<file path="src/rtl/clk_div_prog_if.sv">
// Control/status bundle for the programmable clock divider.
// master drives enable and ratio load; slave returns clock, tick and ratio state.
interface clk_div_prog_if #(
  parameter int DIV_W = 16
);
  logic             EN;
  logic [DIV_W-1:0] DIV_IN;
  logic             DIV_LD;
  logic             DIV_PEND;
  logic [DIV_W-1:0] DIV_CUR;
  logic             CLKOUT;
  logic             TICK;

  modport master (
    output EN, DIV_IN, DIV_LD,
    input  DIV_PEND, DIV_CUR, CLKOUT, TICK
  );

  modport slave (
    input  EN, DIV_IN, DIV_LD,
    output DIV_PEND, DIV_CUR, CLKOUT, TICK
  );
endinterface

</file>
<file path="src/rtl/clk_div_prog.sv">
// Runtime-programmable integer clock divider.
// New ratios take effect only at a period boundary, so CLKOUT never glitches.
module clk_div_prog #(
  parameter int DIV_W       = 16,
  parameter int DIV_DEFAULT = 4
) (
  input  logic          CLK,
  input  logic          RST,
  clk_div_prog_if.slave bus
);
  localparam logic [DIV_W-1:0] DEF = DIV_W'(DIV_DEFAULT);
  localparam logic [DIV_W-1:0] ONE = DIV_W'(1);
  localparam logic [DIV_W-1:0] TWO = DIV_W'(2);

  logic [DIV_W-1:0] cnt;
  logic [DIV_W-1:0] cur;
  logic [DIV_W-1:0] pend_v;
  logic             pend;
  logic             clkout_q;
  logic             tick_q;

  logic             boundary;
  logic             apply;
  logic [DIV_W-1:0] n_eff;
  logic [DIV_W-1:0] h_eff;
  logic [DIV_W-1:0] cnt_nx;
  logic [DIV_W-1:0] ld_v;

  // Next-count and the ratio that governs the upcoming cycle
  always_comb begin
    boundary = (cnt == cur - ONE);
    apply    = bus.EN && boundary && pend;
    n_eff    = apply ? pend_v : cur;
    h_eff    = n_eff >> 1;
    cnt_nx   = boundary ? '0 : cnt + ONE;
    ld_v     = (bus.DIV_IN < TWO) ? TWO : bus.DIV_IN;
  end

  // Counter, active ratio and registered outputs; frozen while EN is low
  always_ff @(posedge CLK or posedge RST) begin
    if (RST) begin
      cnt      <= DEF - ONE;
      cur      <= DEF;
      clkout_q <= 1'b0;
      tick_q   <= 1'b0;
    end else if (bus.EN) begin
      cnt      <= cnt_nx;
      cur      <= n_eff;
      clkout_q <= (cnt_nx < h_eff);
      tick_q   <= (cnt_nx == '0);
    end else begin
      tick_q   <= 1'b0;
    end
  end

  // Pending ratio: a load on the apply edge queues behind the applied one
  always_ff @(posedge CLK or posedge RST) begin
    if (RST) begin
      pend_v <= DEF;
      pend   <= 1'b0;
    end else if (bus.DIV_LD) begin
      pend_v <= ld_v;
      pend   <= 1'b1;
    end else if (apply) begin
      pend   <= 1'b0;
    end
  end

  assign bus.DIV_PEND = pend;
  assign bus.DIV_CUR  = cur;
  assign bus.CLKOUT   = clkout_q;
  assign bus.TICK     = tick_q;
endmodule
</file>
<file path="src/flat_wrapper.sv">
// flat-port wrapper written by rule: the top's interface ports become plain ports
module clk_div_prog_flat 
#(
  parameter int DIV_W       = 16,
  parameter int DIV_DEFAULT = 4
)
  (CLK, RST, bus_EN, bus_DIV_IN, bus_DIV_LD, bus_DIV_PEND, bus_DIV_CUR, bus_CLKOUT, bus_TICK);
  clk_div_prog_if #(.DIV_W(DIV_W)) bus_i ();
  input  logic CLK;
  input  logic RST;
  input wire logic [$bits(bus_i.EN)-1:0] bus_EN;
  input wire logic [$bits(bus_i.DIV_IN)-1:0] bus_DIV_IN;
  input wire logic [$bits(bus_i.DIV_LD)-1:0] bus_DIV_LD;
  output wire logic [$bits(bus_i.DIV_PEND)-1:0] bus_DIV_PEND;
  output wire logic [$bits(bus_i.DIV_CUR)-1:0] bus_DIV_CUR;
  output wire logic [$bits(bus_i.CLKOUT)-1:0] bus_CLKOUT;
  output wire logic [$bits(bus_i.TICK)-1:0] bus_TICK;
  assign bus_i.EN = bus_EN;
  assign bus_i.DIV_IN = bus_DIV_IN;
  assign bus_i.DIV_LD = bus_DIV_LD;
  assign bus_DIV_PEND = bus_i.DIV_PEND;
  assign bus_DIV_CUR = bus_i.DIV_CUR;
  assign bus_CLKOUT = bus_i.CLKOUT;
  assign bus_TICK = bus_i.TICK;
  clk_div_prog #(.DIV_W(DIV_W), .DIV_DEFAULT(DIV_DEFAULT)) u_core (.CLK(CLK), .RST(RST), .bus(bus_i));
endmodule
</file>
<file path="config.mk">
export PLATFORM = ihp-sg13g2
export DESIGN_NAME = clk_div_prog_flat
export DESIGN_NICKNAME = d
export VERILOG_FILES = /design/src/rtl/clk_div_prog_if.sv /design/src/rtl/clk_div_prog.sv /design/src/flat_wrapper.sv
export SDC_FILE = /design/constraint.sdc
export NUM_CORES = 1
export LEC_CHECK = 0
export BUFFER_PORTS_ARGS = -buffer_cell sg13g2_buf_2
export CAP_MARGIN = 15
export CORE_MARGIN = 22
export CORE_UTILIZATION = 25
export DETAILED_ROUTE_END_ITERATION = 8
export HOLD_SLACK_MARGIN = 0.1
export PLACE_DENSITY = 0.37
export SLEW_MARGIN = 20
export SYNTH_ARGS = -nofsm -noshare
export SYNTH_HDL_FRONTEND = slang
export SYNTH_SLANG_ARGS = --single-unit
</file>
<file path="constraint.sdc">
create_clock -name CLK -period 3.7 [get_ports CLK]
set_input_delay 0.185 -clock CLK [delete_from_list [all_inputs] [get_ports CLK]]
set_output_delay 0.185 -clock CLK [all_outputs]
set_load 0.005 [all_outputs]
</file>
<file path="ihp-sg13g2_excerpts/config.mk">
# Excerpt of ihp-sg13g2/config.mk
# A value set with ?= is a default, which the design's own settings replace.
export DONT_USE_CELLS += \
sg13g2_lgcp_1 \
sg13g2_sighold \
sg13g2_slgcp_1 \
sg13g2_dfrbp_2
export CORE_MARGIN ?= 17.5
export PLACE_DENSITY ?= 0.65
export MIN_ROUTING_LAYER    ?= Metal2
export MAX_ROUTING_LAYER    ?= Metal5
</file>
<file path="ihp-sg13g2_excerpts/tech.lef">
# Excerpt of ihp-sg13g2/lef/sg13g2_tech.lef
LAYER Metal2
  TYPE ROUTING ;
  DIRECTION VERTICAL ;
  PITCH 0.48 ;
  WIDTH 0.20 ;
END Metal2
LAYER Metal3
  TYPE ROUTING ;
  DIRECTION HORIZONTAL ;
  PITCH 0.42 ;
  WIDTH 0.20 ;
END Metal3
LAYER Metal4
  TYPE ROUTING ;
  DIRECTION VERTICAL ;
  PITCH 0.48 ;
  WIDTH 0.20 ;
END Metal4
LAYER Metal5
  TYPE ROUTING ;
  DIRECTION HORIZONTAL ;
  PITCH 0.42 ;
  WIDTH 0.20 ;
END Metal5
# Excerpt of ihp-sg13g2/lef/sg13g2_stdcell.lef
SITE CoreSite
  CLASS CORE ;
  SIZE 0.48 BY 3.78 ;
END CoreSite
</file>
<file path="ihp-sg13g2_excerpts/setRC.tcl">
# Excerpt of ihp-sg13g2/setRC.tcl
# kohm/um and pF/um, for estimates until the routed wires are extracted.
set_layer_rc -layer Metal2 -resistance 2.53519E-03 -capacitance 1.69121E-04
set_layer_rc -layer Metal3 -resistance 1.54329E-03 -capacitance 1.82832E-04
set_layer_rc -layer Metal4 -resistance 6.31424E-04 -capacitance 1.66454E-04
set_layer_rc -layer Metal5 -resistance 6.84051E-04 -capacitance 8.57431E-05
set_wire_rc -signal -resistance 2.07259E-03 -capacitance 1.73072E-04
set_wire_rc -clock -resistance 2.48603E-03 -capacitance 1.44812E-04
</file>
<file path="ihp-sg13g2_excerpts/cells.lib">
/* An excerpt, not the whole library; the values are those that the flow read. Cells: for some kinds
   of gate, the type with the most total area after synthesis (run 1). Some cells of the worst setup
   path after layout (run 1) are included. Delay tables are given for some arcs of that path, cut to
   the rows and columns near its slews and loads. Of an arc's conditions, only those that set its
   delay on the path are kept. The other tables are samples, cut to their first index points.
   Everything else is left out. */
/* ihp-sg13g2/lib/sg13g2_stdcell_typ_1p20V_25C.lib */
library (sg13g2_stdcell_typ_1p20V_25C) {
  delay_model : table_lookup;
  capacitive_load_unit (1,pf);
  leakage_power_unit : "1pW";
  time_unit : "1ns";
  voltage_unit : "1V";
  input_threshold_pct_fall : 50;
  input_threshold_pct_rise : 50;
  nom_temperature : 25;
  nom_voltage : 1.2;
  output_threshold_pct_fall : 50;
  output_threshold_pct_rise : 50;
  slew_lower_threshold_pct_fall : 20;
  slew_lower_threshold_pct_rise : 20;
  slew_upper_threshold_pct_fall : 80;
  slew_upper_threshold_pct_rise : 80;
  operating_conditions (sg13g2_stdcell_typ_1p20V_25C) {
    process : 1;
    temperature : 25;
    voltage : 1.2;
  }
  lu_table_template (TIMING_DELAY_7x7ds1) {
    variable_1 : input_net_transition;
    variable_2 : total_output_net_capacitance;
  }
  power_lut_template (passive_POWER_7x1ds1) {
    variable_1 : input_transition_time;
  }
  cell (sg13g2_a21o_1) {
    area : 12.7008;
    cell_leakage_power : 158.296;
    pin (X) {
      direction : "output";
      function : "((A1*A2)+B1)";
      timing () {
        related_pin : "B1";
        timing_sense : positive_unate;
        timing_type : combinational;
        when : "(A1 * !A2)";
        cell_fall (TIMING_DELAY_7x7ds1) {
          index_1 ("0.0966, 0.174");
          index_2 ("0.001, 0.0234");
          values ( \
            "0.12255, 0.187535", \
            "0.146158, 0.212662" \
          );
        }
      }
    }
    pin (A1) {
      direction : "input";
      capacitance : 0.00271758;
      rise_capacitance : 0.00270998;
      fall_capacitance : 0.00272519;
    }
    pin (A2) {
      direction : "input";
      capacitance : 0.00280734;
      rise_capacitance : 0.00285139;
      fall_capacitance : 0.00276328;
    }
    pin (B1) {
      direction : "input";
      capacitance : 0.00263163;
      rise_capacitance : 0.00269596;
      fall_capacitance : 0.00256731;
    }
  }
  cell (sg13g2_buf_1) {
    area : 7.2576;
    pin (X) {
      direction : "output";
      function : "A";
      timing () {
        related_pin : "A";
        timing_sense : positive_unate;
        timing_type : combinational;
        cell_rise (TIMING_DELAY_7x7ds1) {
          index_1 ("0.0186, 0.0966, 0.174");
          index_2 ("0.001, 0.0234, 0.039, 0.0648");
          values ( \
            "0.0497009, 0.115315, 0.158891, 0.230819", \
            "0.0829743, 0.149228, 0.192875, 0.26469", \
            "0.103788, 0.170779, 0.214343, 0.286279" \
          );
        }
      }
    }
    pin (A) {
      direction : "input";
      capacitance : 0.00226339;
      rise_capacitance : 0.00229273;
      fall_capacitance : 0.00223405;
    }
  }
  cell (sg13g2_dfrbpq_1) {
    area : 48.9888;
    cell_leakage_power : 510.516;
    pin (Q) {
      direction : "output";
      function : "IQ";
      timing () {
        related_pin : "CLK";
        timing_sense : non_unate;
        timing_type : rising_edge;
        cell_fall (TIMING_DELAY_7x7ds1) {
          index_1 ("0.0186, 0.0966");
          index_2 ("0.039, 0.0648");
          values ( \
            "0.243731, 0.300859", \
            "0.281603, 0.338701" \
          );
        }
      }
    }
    pin (CLK) {
      direction : "input";
      capacitance : 0.00276968;
      rise_capacitance : 0.00296935;
      fall_capacitance : 0.00253673;
      internal_power () {
        rise_power (passive_POWER_7x1ds1) {
          index_1 ("0.0186, 0.0966");
          values ( \
            "0.0110468, 0.0106605" \
          );
        }
      }
    }
    pin (D) {
      direction : "input";
      capacitance : 0.00141962;
      rise_capacitance : 0.00140953;
      fall_capacitance : 0.00142972;
    }
    pin (RESET_B) {
      direction : "input";
      capacitance : 0.00508666;
      rise_capacitance : 0.00509659;
      fall_capacitance : 0.00507838;
    }
    ff (IQ,IQN) {
      clear : "RESET_B'";
      clocked_on : "CLK";
      next_state : "D";
    }
  }
  cell (sg13g2_mux2_1) {
    area : 18.144;
    cell_leakage_power : 246.339;
    pin (X) {
      direction : "output";
      function : "(!S*A0)+(S*A1)";
    }
    pin (A0) {
      direction : "input";
      capacitance : 0.00278055;
      rise_capacitance : 0.00282301;
      fall_capacitance : 0.00273808;
    }
    pin (A1) {
      direction : "input";
      capacitance : 0.00288461;
      rise_capacitance : 0.0029269;
      fall_capacitance : 0.00284232;
    }
    pin (S) {
      direction : "input";
      capacitance : 0.00505031;
      rise_capacitance : 0.00509659;
      fall_capacitance : 0.00500403;
    }
  }
  cell (sg13g2_nand3_1) {
    area : 9.072;
    pin (Y) {
      direction : "output";
      function : "!(A*B*C)";
      timing () {
        related_pin : "C";
        timing_sense : negative_unate;
        timing_type : combinational;
        cell_fall (TIMING_DELAY_7x7ds1) {
          index_1 ("0.0186, 0.0966");
          index_2 ("0.001, 0.0234");
          values ( \
            "0.0571511, 0.192513", \
            "0.0828929, 0.223763" \
          );
        }
      }
    }
    pin (A) {
      direction : "input";
      capacitance : 0.00287977;
      rise_capacitance : 0.00291574;
      fall_capacitance : 0.0028438;
    }
    pin (B) {
      direction : "input";
      capacitance : 0.00300949;
      rise_capacitance : 0.00311491;
      fall_capacitance : 0.00290407;
    }
    pin (C) {
      direction : "input";
      capacitance : 0.00297917;
      rise_capacitance : 0.00310025;
      fall_capacitance : 0.00285809;
    }
  }
  cell (sg13g2_nor4_1) {
    area : 10.8864;
    pin (Y) {
      direction : "output";
      function : "!(A+B+C+D)";
      timing () {
        related_pin : "A";
        timing_sense : negative_unate;
        timing_type : combinational;
        cell_rise (TIMING_DELAY_7x7ds1) {
          index_1 ("0.0966, 0.174");
          index_2 ("0.001, 0.0234, 0.039");
          values ( \
            "0.141161, 0.408673, 0.592505", \
            "0.158012, 0.427982, 0.612178" \
          );
        }
      }
    }
    pin (A) {
      direction : "input";
      capacitance : 0.00298675;
      rise_capacitance : 0.0029524;
      fall_capacitance : 0.00302109;
    }
    pin (B) {
      direction : "input";
      capacitance : 0.003003;
      rise_capacitance : 0.00299387;
      fall_capacitance : 0.00301212;
    }
    pin (C) {
      direction : "input";
      capacitance : 0.00297233;
      rise_capacitance : 0.00298617;
      fall_capacitance : 0.00295848;
    }
    pin (D) {
      direction : "input";
      capacitance : 0.00283259;
      rise_capacitance : 0.00292446;
      fall_capacitance : 0.00274073;
    }
  }
  cell (sg13g2_o21ai_1) {
    area : 9.072;
    cell_leakage_power : 126.64;
    pin (Y) {
      direction : "output";
      function : "!((A1+A2)*B1)";
    }
    pin (A1) {
      direction : "input";
      capacitance : 0.00337155;
      rise_capacitance : 0.00346418;
      fall_capacitance : 0.00327892;
    }
    pin (A2) {
      direction : "input";
      capacitance : 0.0033406;
      rise_capacitance : 0.00352754;
      fall_capacitance : 0.00315366;
    }
    pin (B1) {
      direction : "input";
      capacitance : 0.00320963;
      rise_capacitance : 0.00329962;
      fall_capacitance : 0.00311964;
    }
  }
}
</file>
### After elaboration in Yosys (flattened, before gate mapping)

Cells that the tools add are included.
W data, S select, Z words.

* register bits: 51
* input port bits: 20
* word-level logic and storage cells: 23

* add/sub/neg operators: 2
* order comparisons: 2
* equality and inequality tests: 1
* muxes and demuxes: 6
* reductions and logical operators: 5

Operators with widths (count)
* $mux W16: 3
* $add A16 B1 Y16 const B: 1
* $eq A16 B16 Y1: 1
* $logic_not A16 Y1: 1
* $lt A16 B15 Y1: 1
* $lt A16 B2 Y1 const B: 1
* $sub A16 B1 Y16 const B: 1
* $mux W1: 3
* $logic_and A1 B1 Y1: 2
* $reduce_and A2 Y1: 1
* $reduce_bool A2 Y1: 1

### Logic depth before layout (Yosys ltp)

Gate-level depths: netlist (run 1).

* depth after elaboration: 6
* depth in mapped cells: 15
* mapped depth without buffers: 11

### Least setup slack after synthesis (run 1)

OpenSTA, ideal clock, no wires.

* path type: flip-flop to flip-flop
* start: reg u_core.cur[5], in the netlist u_core.bus.DIV_CUR[5]
* end: reg u_core.clkout_q, in the netlist u_core.bus.CLKOUT
* setup time: 0.133 ns
* arrival time: 1.860 ns
* required time: 3.567 ns
* setup slack: 1.707 ns
* cell stages (with the launch flop): 13
* buffers on the path: 1
* clock period less this slack: 1.993 ns
* cells stage by stage: dfrbpq_1 -> buf_4 -> nor4_2 -> nand3_1 -> or3_1 -> xnor2_1 -> or3_1 -> nor4_2 -> mux2_1 -> mux2_1 -> a221oi_1 -> a21o_1 -> a221oi_1

* longest elaborated chain between the ends: 6
* elaborated cells between the ends (all ways): 7
* classes of those cells: add/sub (1); order compare (1); eq/ne (1); mux (2); reduce/logical (2)

RTL lines
* from (decl): RTL line clk_div_prog.sv:16 `logic [DIV_W-1:0] cur;`
* from (signal assigned): RTL line clk_div_prog.sv:48 `cur <= n_eff;`
* $sub A16 B1 Y16: RTL line clk_div_prog.sv:31 `boundary = (cnt == cur - ONE);`
* $eq A16 B16 Y1: RTL line clk_div_prog.sv:31
* $logic_and A1 B1 Y1 (2 in series): RTL line clk_div_prog.sv:32 `apply = bus.EN && boundary && pend;`
* $mux W16: RTL line clk_div_prog.sv:33 `n_eff = apply ? pend_v : cur;`
* $lt A16 B15 Y1 *: RTL line clk_div_prog.sv:49 `clkout_q <= (cnt_nx < h_eff);`
* to (signal assigned): RTL line clk_div_prog.sv:49
* to (decl): RTL line clk_div_prog.sv:19 `logic clkout_q;`

Every way passes the cells marked *; elsewhere a longest branch is shown, timed or not.
A chain may end at the register's enable or synchronous reset.

### Final worst setup path (run 1)

* start: reg u_core.cur[10], in the netlist u_core.bus.DIV_CUR[10]
* end: reg u_core.clkout_q, in the netlist u_core.bus.CLKOUT

Same word-level chain as after synthesis.

### Use of the excerpt's cells after synthesis (run 1)

Instances and area
* dfrbpq_1: count 51, area 2498.4 µm²
* mux2_1: count 30, area 544.3 µm²
* o21ai_1: count 44, area 399.2 µm²
* a21o_1: count 19, area 241.3 µm²
* buf_1: count 20, area 145.2 µm²
* nand3_1: count 14, area 127.0 µm²
* nor4_1: count 11, area 119.8 µm²
* types not in the excerpt (29): count 222, area 2284.1 µm²
* all cells: count 411, area 6359.2 µm²

### Slew, load and delay along the final worst setup path (run 1)

With extracted wires. A load is pins plus wire; the timer also models wire resistance, so a delay can differ from the table's value at that load.

* path type: flip-flop to flip-flop
* launch clock arrival: 0.1779 ns

Arc by arc
* dfrbpq_1: arc CLK->Q, edges rise->fall, input wire delay 0.0000 ns, slew at the input 0.0301 ns, fanout 8, load 0.0441 pF, arc delay 0.2605 ns
* nor4_1: arc A->Y, edges fall->rise, input wire delay 0.0002 ns, slew at the input 0.1398 ns, fanout 2, load 0.0106 pF, arc delay 0.2658 ns
* nand4_1: arc D->Y, edges rise->fall, input wire delay 0.0001 ns, slew at the input 0.2303 ns, fanout 2, load 0.0093 pF, arc delay 0.2074 ns
* a21o_1: arc B1->X, edges fall->fall, input wire delay 0.0001 ns, slew at the input 0.1570 ns, fanout 1, load 0.0039 pF, arc delay 0.1494 ns
* a22oi_1: arc A2->Y, edges fall->rise, input wire delay 0.0000 ns, slew at the input 0.0322 ns, fanout 5, load 0.0296 pF, arc delay 0.2331 ns
* nand2_1: arc A->Y, edges rise->fall, input wire delay 0.0005 ns, slew at the input 0.2746 ns, fanout 1, load 0.0063 pF, arc delay 0.1150 ns
* nor3_2: arc C->Y, edges fall->rise, input wire delay 0.0001 ns, slew at the input 0.0862 ns, fanout 2, load 0.0063 pF, arc delay 0.0912 ns
* buf_1: arc A->X, edges rise->rise, input wire delay 0.0000 ns, slew at the input 0.0842 ns, fanout 8, load 0.0376 pF, arc delay 0.1830 ns
* buf_1: arc A->X, edges rise->rise, input wire delay 0.0009 ns, slew at the input 0.1585 ns, fanout 6, load 0.0288 pF, arc delay 0.1813 ns
* buf_1: arc A->X, edges rise->rise, input wire delay 0.0004 ns, slew at the input 0.1237 ns, fanout 6, load 0.0291 pF, arc delay 0.1724 ns
* buf_1: arc A->X, edges rise->rise, input wire delay 0.0006 ns, slew at the input 0.1249 ns, fanout 5, load 0.0195 pF, arc delay 0.1453 ns
* a21o_1: arc B1->X, edges rise->rise, input wire delay 0.0002 ns, slew at the input 0.0878 ns, fanout 1, load 0.0045 pF, arc delay 0.0938 ns
* nand3_1: arc C->Y, edges rise->fall, input wire delay 0.0000 ns, slew at the input 0.0337 ns, fanout 1, load 0.0051 pF, arc delay 0.0871 ns
* a21oi_1: arc A1->Y, edges fall->rise, input wire delay 0.0001 ns, slew at the input 0.0682 ns, fanout 1, load 0.0078 pF, arc delay 0.1044 ns
* nor3_1: arc C->Y, edges rise->fall, input wire delay 0.0001 ns, slew at the input 0.1064 ns, fanout 1, load 0.0041 pF, arc delay 0.0592 ns
* a221oi_1: arc B2->Y, edges fall->rise, input wire delay 0.0000 ns, slew at the input 0.0378 ns, fanout 1, load 0.0041 pF, arc delay 0.1418 ns

* arrival time: 2.6721 ns
* required time: 3.7349 ns
* setup slack: 1.0628 ns

==> results of run 1 <==
[synth_stat cells, types with 6 or more instances]
library cell | n | area, µm²
inv_1 | 16 | 87.1
a21oi_1 | 17 | 154
buf_2 | 8 | 72.6
xnor2_1 | 15 | 218
mux2_1 | 30 | 544
buf_1 | 20 | 145
a22oi_1 | 6 | 65.1
nor4_1 | 11 | 120
dfrbpq_1 | 51 | 2500
o21ai_1 | 44 | 399
and2_1 | 9 | 81.6
nor2b_1 | 7 | 63.5
xor2_1 | 15 | 218
nand2_1 | 32 | 232
nand3_1 | 14 | 127
a21o_1 | 19 | 241
nor3_1 | 18 | 163
nand2b_1 | 7 | 63.5
nor2_1 | 21 | 152
a221oi_1 | 7 | 102
nand4_1 | 7 | 76.2
[power by group through the flow]
stage | sequential, mW | clock [mW] | combinational [mW]
4_1_cts | 0.822 | 0.339 | 0.168
2_1_floorplan | 0.807 | 0 | 0.145
5_1_grt | 0.827 | 0.356 | 0.187
6_report | 0.820 | 0.327 | 0.166
3_5_place_dp | 0.828 | 0 | 0.168
3_3_place_gp | 0.829 | 0 | 0.169
[critical path: cells and delay by family (launching register included)]
family                 cells  cell delay [ns]
AND/OR/NAND/NOR            6             0.84
AO/OA/AOI/OAI              5             0.71
buffers and inverters      4             0.68
flip-flops                 1             0.26
[metrics by stage]
| step | instance area, µm² | cells | util [%] | hold WS [ns] |
|---|---|---|---|---|
| after floorplan | 6360 | 411 | - | 0.262 |
| after global placement | 6570 | 446 | 26.0 | 0.282 |
| after detailed placement | 6570 | 446 | 26.0 | 0.286 |
| after CTS | 6810 | 460 | 26.9 | 0.124 |
| after global routing | 6810 | 460 | 26.9 | 0.130 |
| final | 6810 | 460 | 26.9 | 0.147 |
[final cells by class]
| class | count | area, µm² | share of cell area (%) |
|---|---|---|---|
| clock buffers | 9 | 212 | 3.12 |
| clock inverters | 5 | 27.2 | 0.400 |
| inverters | 17 | 94.3 | 1.39 |
| multi-input cells | 306 | 3380 | 49.7 |
| flip-flops and latches | 51 | 2500 | 36.7 |
| repair buffers | 72 | 591 | 8.69 |
[state kept, by name, summed over array words and instances, names as in the netlist]
register / flops
u_core.bus.DIV_CUR: 16
u_core.cnt: 16
u_core.pend_v: 16
u_core.bus.CLKOUT: 1
u_core.bus.DIV_PEND: 1
u_core.bus.TICK: 1
[layer usage]
layer,up-vias,global-route usage (%)
Metal5,-,0
Metal4,0,0
Metal3,47,7.51
Metal2,1435,11.9
Metal1,1570,-
[path summary, 6_finish.rpt]
kind | start | end | slack (ns) | cells after the start
worst max-delay path | u_core.bus.DIV_CUR[10] | u_core.bus.CLKOUT | 1.06 | 15
worst min-delay path | bus_DIV_IN[2] | u_core.pend_v[2] | 0.15 | 2
worst max register to register | u_core.bus.DIV_CUR[10] | u_core.bus.CLKOUT | 1.06 | 15
worst min register to register | u_core.pend_v[0] | u_core.bus.DIV_CUR[0] | 0.29 | 2
max in group asynchronous | RST | u_core.bus.DIV_CUR[5] | 2.63 | 5
min in group asynchronous | RST | u_core.pend_v[13] | 0.29 | 2
[logic make-up (layout without fill, tap and decap cells)]
logic type	after synthesis	after routing	synth area share, %
DFF	51	51	39.3
AOI/OAI and AO/OA	94	94	15.3
xor gates and xnor gates	30	30	6.85
buffers and inverters	54	103	7.53
and+or+nand+nor	152	152	22.4
muxes	30	30	8.56
==> reports/summary.md, run 1 <==
The tree is rooted in a buf_8. STA puts the critical path data required time at 3.73 ns. After synthesis the cells add up to 6360 µm².

The horizontal die dimension works out to 203 µm. The setup total negative slack came out at 0 ns. Setup repair after global routing left no endpoint under its margin. The run gives 25300 µm² as the core box area. The clock period could shrink to 2.64 ns.

The tools report the fill cell total of the finished layout as 1761. TritonCTS built the clock tree. The share of final-layout standard cells stronger than drive strength 1 is 12.6%, and the total die area is 41400 µm². After detailed routing, no signal wire sits above Metal4. 39 I/O pins were placed. The tools report the number of distinct library cells after synthesis as 36. For the proportion of power drawn by combinational gates, the log shows 12.7%. The data arrival at the endpoint of the critical path was 2.67 ns. The worst setup path is launched from a register. The flow inserted 0 tap cells.

The tool flagged a number of max-cap violations equal to 0. The post-synthesis area per instance was 15.5 µm²; the final net count was 477. On the worst path, the slowest cell contributes a delay of 0.27 ns. After synthesis, flip-flops and latches occupy 39.3% of the total area. Summed over all layers, the routed wires come to 14300 µm. The tools report the post-cts hold buffer count as 0.

The count of vias placed by the detailed router was 3052. Leaving out fill and tap cells, the most frequent cells in the layout are dfrbpq_1 (51), o21ai_1 (44), buf_2 (38), buf_1 (34), nand2_1 (32). The count of final hold-check violations was 0. Once detail routing completed, the nets flagged for antenna violations numbered 0.

The maximum fanout count along the critical path was 8; the total routing usage reported by global routing was 4.72%. The first global-routing pass estimated 22100 µm of wire. The number of setup buffers added after CTS is 0. Entering global routing, the biggest net connects 9 pins. After global routing the overflow that remains totals 0. The tools report the setup slack of the critical path after layout as 1.06 ns. In the synthesized netlist the dominant register cell turns out to be dfrbpq_1.

The initial antenna violation count was 0. From synthesis to final layout, the design area changed by 7.02%. The H-tree generated during clock tree synthesis spans 3 levels. The max-slew violation count came out at 0. The synthesized design contains 51 register bits. Setup violations remaining at the end of the flow were counted as 0. In this design, the critical path's most frequently occurring cell is buf_1. The worst IR drop on VDD is 2530 µV. After detailed routing, the number of vias per cell comes to 6.63. The class of the tightest hold or removal check was in -> reg. The clock insertion delay at the later pin of the skew report was 0.18 ns. The worst-margin pin slew is 0.414 ns, and the internal power component is 1.04 mW.

The detailed router's first-iteration violation count was 158. The routed design uses 6360 µm of Metal3 wire. After technology mapping, the gate count stands at 411.

The number of nets in the synthesized netlist is 431. Wire segments on Metal4 add up to 267 µm in the final route. The net switching fraction of the power is 20.6%, and the wire length on Metal2 is 7690 µm. The run gives 379 MHz as the highest achievable clock rate.

The total of buffers placed on input and output ports was 38. The logs give 51 for the TritonCTS sink count and 1 for the number of warnings reported in the yosys synthesis log. In the routed design, unresolved DRC markers number 0. Across the routed clock network, the largest skew measured is 0.00258 ns. Of the total power, registers draw 62.4%.

Nature of the critical path endpoint: a register. The run gives 0 as the max-fanout violation count. The worst pin sits at a relative slew slack of 83.5%. The first-pass iteration count of the detailed router is 4. For the effective utilization at floorplan, the log shows 25.1%.

The most common cell after layout, fill and taps aside was dfrbpq_1. The power after layout was 1.31 mW; the quantity of gates resized following cts was 0. The run gives 1180 nW as the static power due to leakage. Dividing the final minimum period by the clock period gives 71.3%. OpenSTA, run right after detailed placement, puts the worst setup slack at 1.05 ns.

The detailed-placement wirelength estimate is 11700 µm. The clock passes through at most 2 buffers. The total power density per cell area is 193 nW/µm², and the placer's final routability congestion estimate is 0.505. The clock network accounts for 24.9% of the total power. The category of the most critical setup path was reg -> reg. Critical path's slowest cell: nor4_1.

Switching component of the power: 271 µW. The clock transition at the registers of the reported paths is 0.03 ns. Buffers inserted during clock tree synthesis total 9.

Via count of the first global-routing pass: 3202. Walking the worst path, the cells encountered are nor4_1, nand4_1, a21o_1, a22oi_1, nand2_1, nor3_2, buf_1, buf_1, buf_1, buf_1, a21o_1, nand3_1, a21oi_1, nor3_1, a221oi_1. After detailed routing, the average wire length per cell comes to 31.1 µm. The vertical die dimension was 203 µm; the antenna cell count was 0.

The flow ran to the end, and the final reports show no timing, DRC or antenna violations. The floorplan has 42 rows.
No activity file was read; power rests on OpenSTA's default activity.
==> run 2, diff against run 1 <==
- clock period: 3.7 -> 2.75 ns (I/O delays scaled with it)
==> run 2 against run 1 <==
  * Sequential share of layout area fell by 0.29 points
  * Global-route usage rose by 0.15 points
  * Flip-flop and latch count did not move
  * Final cell count rose by 1.3%
  * First-iteration DRC count fell by 22%
  * Combinational power rose by 39%
  * Design area rose by 0.80%
  * Non-clock buffer count rose by 6
  * Power rose by 35%
  * Core utilization rose by 0.22 points
  * Critical path type unchanged
  * Critical endpoint unchanged
==> reports/summary.md, run 2 (same netlist as run 1, synthesis figures left out) <==
Measured on the finished design, the core utilization comes to 27.1%. Entering global routing, the biggest net connects 9 pins. For the worst setup path, the data required time is 2.79 ns. The startpoint identified for the worst hold timing path is bus_DIV_IN[0]. For the initial antenna violation count, the log shows 0.

Dividing the detail-routed wire length by the instance count gives 30.9 µm. After filler insertion, the fill cell instance count of the layout stands at 1774. The endpoint identified for the worst register-to-register timing path is u_core.bus.CLKOUT.

Using the TritonRoute via totals, the vias-per-cell ratio works out to 6.47. Pin placement for this block handled 39 I/O pins. The core region is 25300 µm².

The category of cells accounting for the largest share of critical-path delay is simple AND/OR/NAND/NOR gates. After detailed routing, the wire length on Metal2 is 7720 µm. Along the worst path, the maximum fanout reaches 8. The relative area change from synthesis to final layout came out at 7.87%. The critical path's slowest cell is dfrbpq_1. The final route contains 3013 vias. Summing all flip-flop and latch instances after layout gives 2500 µm².

Leaving out fill and tap cells, the most frequent cell in the layout is dfrbpq_1. The tools report the maximum level of the CTS H-tree as 3. The launch point of the worst reg-to-reg path was u_core.bus.DIV_CUR[7]. The length of routed Metal3 wiring came out at 6550 µm. The first TritonRoute pass finished after 4 iterations. The highest layer used for signal routing was Metal4.

In the global route stage, overall resource usage came out at 4.87%. The first global-routing pass estimated 22700 µm of wire. Across the routed clock network, the largest skew measured is 0.00352 ns.

Walking the worst path, the cells encountered are nor4_2, nand3_1, or3_1, xnor2_1, or3_1, nor3_2, buf_1, buf_1, mux2_1, o21ai_1, a221oi_1, a21o_1, a221oi_1. For this run, the top clock speed supported by timing is 408 MHz. The slack of the worst reg-to-reg path is 0.30 ns, and the quantity of gates resized following cts is 0.

The run finished with clean final reports. For the effective utilization at floorplan, the log shows 25.1%. Routed wire length on Metal4: 138 µm. Root buffer cell: buf_8. The total die area came out at 41400 µm².

The initialized floorplan defines 42 standard-cell rows. The worst slew margin relative to its limit is 83.6%, and the number of instances on the worst hold path is 3. After routing, the total negative slack on setup checks comes to 0 ns.

The class of the tightest hold or removal check was in -> reg. At the worst endpoint, the arrival time is 2.49 ns. The tools report the clock insertion delay at the later pin of the skew report as 0.18 ns. The tools report the critical path startpoint category as a register. After the last flow step, the layout net total stands at 483. Clock-pin slew was measured on the worst setup and hold paths at 0.03 ns.

The worst-margin pin slew was 0.412 ns; the DRC violation count after routing was 0. The wire length reported by the detailed router is 14400 µm, and the total global routing overflow is 0. The HPWL after detailed placement is 11700 µm. TritonCTS created 9 clock buffers. TritonCTS built the clock tree. The total power density per cell area is 259 nW/µm². The max-slew violation count is 0, and the share of final-layout standard cells stronger than drive strength 1 is 12.7%.

The post-CTS setup buffer count is 0, and the number of cells on the worst reg-to-reg path is 13. Tapcell count: 0. In this run the vertical extent of the chip is 203 µm. Setup repair after global routing left no endpoint under its margin. The path with the worst hold slack has its endpoint at u_core.pend_v[0].

IR analysis of the VDD net gives a maximum drop of 4220 µV. Buffers placed on the I/O ports in this run total 38. The via count of the first global-routing pass is 3290. Routability-driven placement finished with a final weighted congestion of 0.511. The final clock period utilization by the worst path is 89.1%. The count of final hold-check violations is 0, and the antenna cell count is 0. In this run the deepest clock path goes through 2 buffers. Count of antenna-violating nets left after detailed routing: 0. The top cell types in the final layout, fill and taps aside, are dfrbpq_1 (51), o21ai_1 (44), buf_2 (39), buf_1 (38), nand2_1 (32).

The setup path with the least slack is of type reg -> reg. The nature of the critical path endpoint is a register. The logs give 3380 µm² for the multi-input logic area and 123 for the detailed router's first-iteration violation count. The die is 203 µm wide. The run gives 0 as the max-fanout violation count.

The number of buffers and inverters on the critical path is 2. The delay of the slowest cell on the worst path is 0.24 ns. The max-cap violation count was 0; the TritonCTS sink count was 51. The minimum clock period works out to 2.45 ns. Setup violations remaining at the end of the flow were counted as 0.

The analysis attributes to cell leakage a power of 1170 nW.
==> run 2: where the power goes <==
part / switching [mW] / internal (mW) / total, mW
Clock: 0.200 / 0.247 / 0.448
Combinational: 0.128 / 0.102 / 0.230
Sequential: 0.0447 / 1.06 / 1.10
Total: 0.373 / 1.40 / 1.78
==> run 2: repair_timing <==
item	4_1_cts	5_1_grt
hold buffers	1	0
endpoints found under the setup margin	0	0
hold endpoints to repair	1	0
==> run 2: tightest hold or removal path, cell delays in order <==
cell	delay, ns
buf_2	0.06
nand3_1	0.04
o21ai_1	0.04
==> run 2: final cells by class <==
type                       count  share of cell area [%]
multi-input combinational    306                    49.3
clock inverter                 5                   0.397
clock buffer                   9                    3.09
sequential                    51                    36.4
timing repair buffer          78                    9.42
inverter                      17                    1.38
==> run 2: per-layer routing <==
| layer | vias to the layer above | track usage (%) |
|---|---|---|
| Metal1 | 1585 | - |
| Metal2 | 1394 | 11.9 |
| Metal3 | 34 | 8.00 |
| Metal4 | 0 | 0 |
| Metal5 | - | 0 |
==> run 2: worst max path at each step <==
stage,to,start,depth (start not counted)
after detailed placement,u_core.bus.CLKOUT,u_core.bus.DIV_CUR[7],13
after CTS,u_core.bus.CLKOUT,u_core.bus.DIV_CUR[7],13
after global placement,u_core.bus.CLKOUT,u_core.bus.DIV_CUR[7],13
final,u_core.bus.CLKOUT,u_core.bus.DIV_CUR[7],13
after global routing,u_core.bus.CLKOUT,u_core.bus.DIV_CUR[4],13
after floorplan,u_core.bus.CLKOUT,u_core.bus.DIV_CUR[5],12
==> run 2: metrics by stage <==
| stage | cells | hold slack [ns] | instance area, µm² | setup WS (ns) | total power, mW |
|---|---|---|---|---|---|
| final | 466 | 0.136 | 6860 | 0.300 | 1.78 |
| after global routing | 466 | 0.120 | 6860 | 0.0961 | 1.86 |
| after CTS | 466 | 0.117 | 6860 | 0.279 | 1.80 |
| after global placement | 451 | 0.282 | 6600 | 0.401 | 1.34 |
| after floorplan | 411 | 0.214 | 6360 | 0.757 | 1.28 |
| after detailed placement | 451 | 0.281 | 6600 | 0.312 | 1.34 |
==> run 3, diff against run 2 <==
- PLACE_DENSITY: 0.37 -> 0.39
- clock period: 2.75 -> 2.03 ns (I/O delays scaled with it)
==> run 3 against run 2 <==
  * Final cell count increased by 12%
  * Die area unchanged
  * Design area increased by 9.3%
  * Highest routed layer unchanged
==> reports/summary.md, run 3 (same netlist as run 1, synthesis figures left out) <==
Across the run, the number of max-cap violations was 0. The class of the tightest hold or removal check is in -> reg. After detailed routing, the average wire length per cell comes to 27.9 µm. Setup violations remaining at the end of the flow were counted as 0. Among all stages on the critical path, the largest delay is contributed by nand4_1. For this block, the initial DRC count from the detailed router was 142.

Summing all flip-flop and latch instances after layout gives 2510 µm². Together, buffers and inverters on the worst path number 2. Clock-pin slew was measured on the worst setup and hold paths at 0.03 ns. Along the worst path, the maximum fanout reaches 7. Cells fill 29.6% of the core in the end. The run gives 0 as the antenna cell count. Including well taps, the total number of placed cells is 492.

The worst-case IR drop observed on VDD is 3860 µV. Largest net degree at the start of global routing: 9. Measured along the x axis, the die boundary spans 203 µm. In the routed layout, each cell is associated on average with a via count of 6.17. Clock tree synthesis selected as its root buffer the cell buf_8.

In this run the remaining antenna-violating nets after routing total 0. The logs give 11600 µm for the detailed-placement wirelength estimate and 2 for the number of buffers on the longest clock path. Headroom to the max-slew limit came out at 87.4%. The finished cells cover 7500 µm². For the core box area, the log shows 25300 µm². The relative area change from synthesis to final layout was 17.9%; the total power density per cell area was 325 nW/µm².

The first detailed-routing pass took 4 iterations. TritonCTS built the clock tree. Tap insertion was completed with 0 tapcells.

The kind of cell with the highest combined delay along the critical path is simple AND/OR/NAND/NOR gates. The number of non-filler instances in the completed layout came out at 520. The total overflow left after global routing is 0. The wire length reported by the detailed router came out at 14500 µm.

In the final routing, the length of wire on Metal2 measures 7900 µm. The total of buffers placed on input and output ports is 38, and the via count of the first global-routing pass is 3257. The worst-margin pin slew was 0.316 ns. Routability-driven placement finished with a final weighted congestion of 0.498.

The max-fanout violation count is 0, and the TritonCTS sink count is 51. The final clock period utilization by the worst path was 99.1%. The max-slew violation count came out at 0. Setup repair after global routing could not meet its margin everywhere. In the global route stage, overall resource usage came out at 4.68%.

The minimum clock period was 2.01 ns; the count of final hold-check violations was 0. Data arrives at the worst endpoint at 2.06 ns. The die covers 41400 µm². The first global-routing pass estimated 22000 µm of wire.

Across the routed clock network, the largest skew measured is 0.00435 ns. The logs give 1140 nW for the static power due to leakage and 25.1% for the effective utilization at floorplan. Vertical die dimension: 203 µm.

The cell seen most often among critical-path stages was a221oi_1. Power comes to 2.44 mW. The tools report the final net count as 537. The most common cell after layout, fill and taps aside is buf_1. For the initial antenna violation count, the log shows 0. The count of vias placed by the detailed router is 3210. The flow ran to the end, and the final reports show no timing, DRC or antenna violations. The data required time of the critical path was 2.08 ns. Routed wire length on Metal4: 206 µm. The critical path is of the reg -> reg type.

Traced cell by cell, the critical path runs through buf_1, nor3_1, nand4_1, and2_1, nor2_1, nand2_1, nor3_2, buf_8, and2_2, a21oi_1, a221oi_1, a21o_1, a221oi_1. The run gives 39 as the I/O pin count. Fill cell total of the finished layout: 1754. The worst setup path is captured at a register.

In this run, CTS created clock tree buffers numbering 9. Static timing analysis puts the maximum clock frequency at 497 MHz. In the routed design, unresolved DRC markers number 0. Share of final-layout standard cells stronger than drive strength 1: 18.3%. On the worst path, the slowest cell contributes a delay of 0.22 ns. The library cells used most frequently in the layout, excluding fill and tap cells, are buf_1 (70), buf_2 (50), dfrbpq_1 (47), o21ai_1 (44). The length of routed Metal3 wiring came out at 6390 µm. After detailed placement, the total cell area comes to 6930 µm².

The H-tree was split into 3 levels. Clock latency on the worst-skew pair, taken at its later pin, is 0.18 ns. Multi-input logic area: 3460 µm². STA classifies the critical path startpoint as a register. Number of placement rows: 42.
-- run 3: cell count changes in the layout (fill, tap and decap cells not counted), sizes merged --
cell	before	now
buf	86	136
dlygate4sd3	1	5
-- run 3: report_power, final --
part           internal, mW  switching (mW)  total [mW]
sequential             1.43          0.0495        1.48
combinational         0.159           0.192       0.351
clock                 0.334           0.274       0.609
-- run 3: final cells by class --
class / instances / area share [%]
Clock buffer: 9 / 2.83
Inverter: 17 / 1.26
Sequential cell: 51 / 33.4
Clock inverter: 5 / 0.363
Timing Repair Buffer: 132 / 16.0
Multi-Input combinational cell: 306 / 46.1
-- run 3: through the flow --
step                      setup TNS, ns  hold WS [ns]  setup WS, ns
after global placement         -0.00226         0.247      -0.00226
after global routing             -0.308         0.100        -0.146
after detailed placement        -0.0220         0.250       -0.0220
after CTS                             0         0.100       0.00686
after floorplan                       0         0.178        0.0372
final                                 0         0.121        0.0179
-- run 3: path summary, 6_finish.rpt --
kind,startpoint,to,slack (ns),depth (start not counted)
worst max-delay path,u_core.bus.DIV_CUR[10],u_core.bus.CLKOUT,0.02,13
worst min-delay path,bus_DIV_IN[15],u_core.pend_v[15],0.12,2
worst max register to register,u_core.bus.DIV_CUR[10],u_core.bus.CLKOUT,0.02,13
worst min register to register,u_core.pend_v[0],u_core.bus.DIV_CUR[0],0.28,2
max in group asynchronous,RST,u_core.bus.DIV_CUR[2],1.24,4
min in group asynchronous,RST,u_core.cnt[11],0.33,2
-- run 3: worst register-to-register path, delay by kind of cell (launching register included) --
family / cells / stage delay (ns)
DFF: 1 / 0.18
AOI/OAI and AO/OA: 4 / 0.46
buffers and inverters: 2 / 0.28
and+or+nand+nor: 7 / 0.96
-- run 3: routing by layer --
layer / track usage, % / part of all wire (%)
Metal3: 7.48 / 44
Metal4: 0 / 1.4
Metal2: 11.7 / 54
Metal5: 0 / 0
-- run 3: what timing repair did --
action,4_1_cts,5_1_grt
hold buffers,2,3
pin swaps,1,19
setup buffers,0,9
resized for setup,0,37
hold endpoints to repair,2,3
endpoints found under the setup margin,1,20
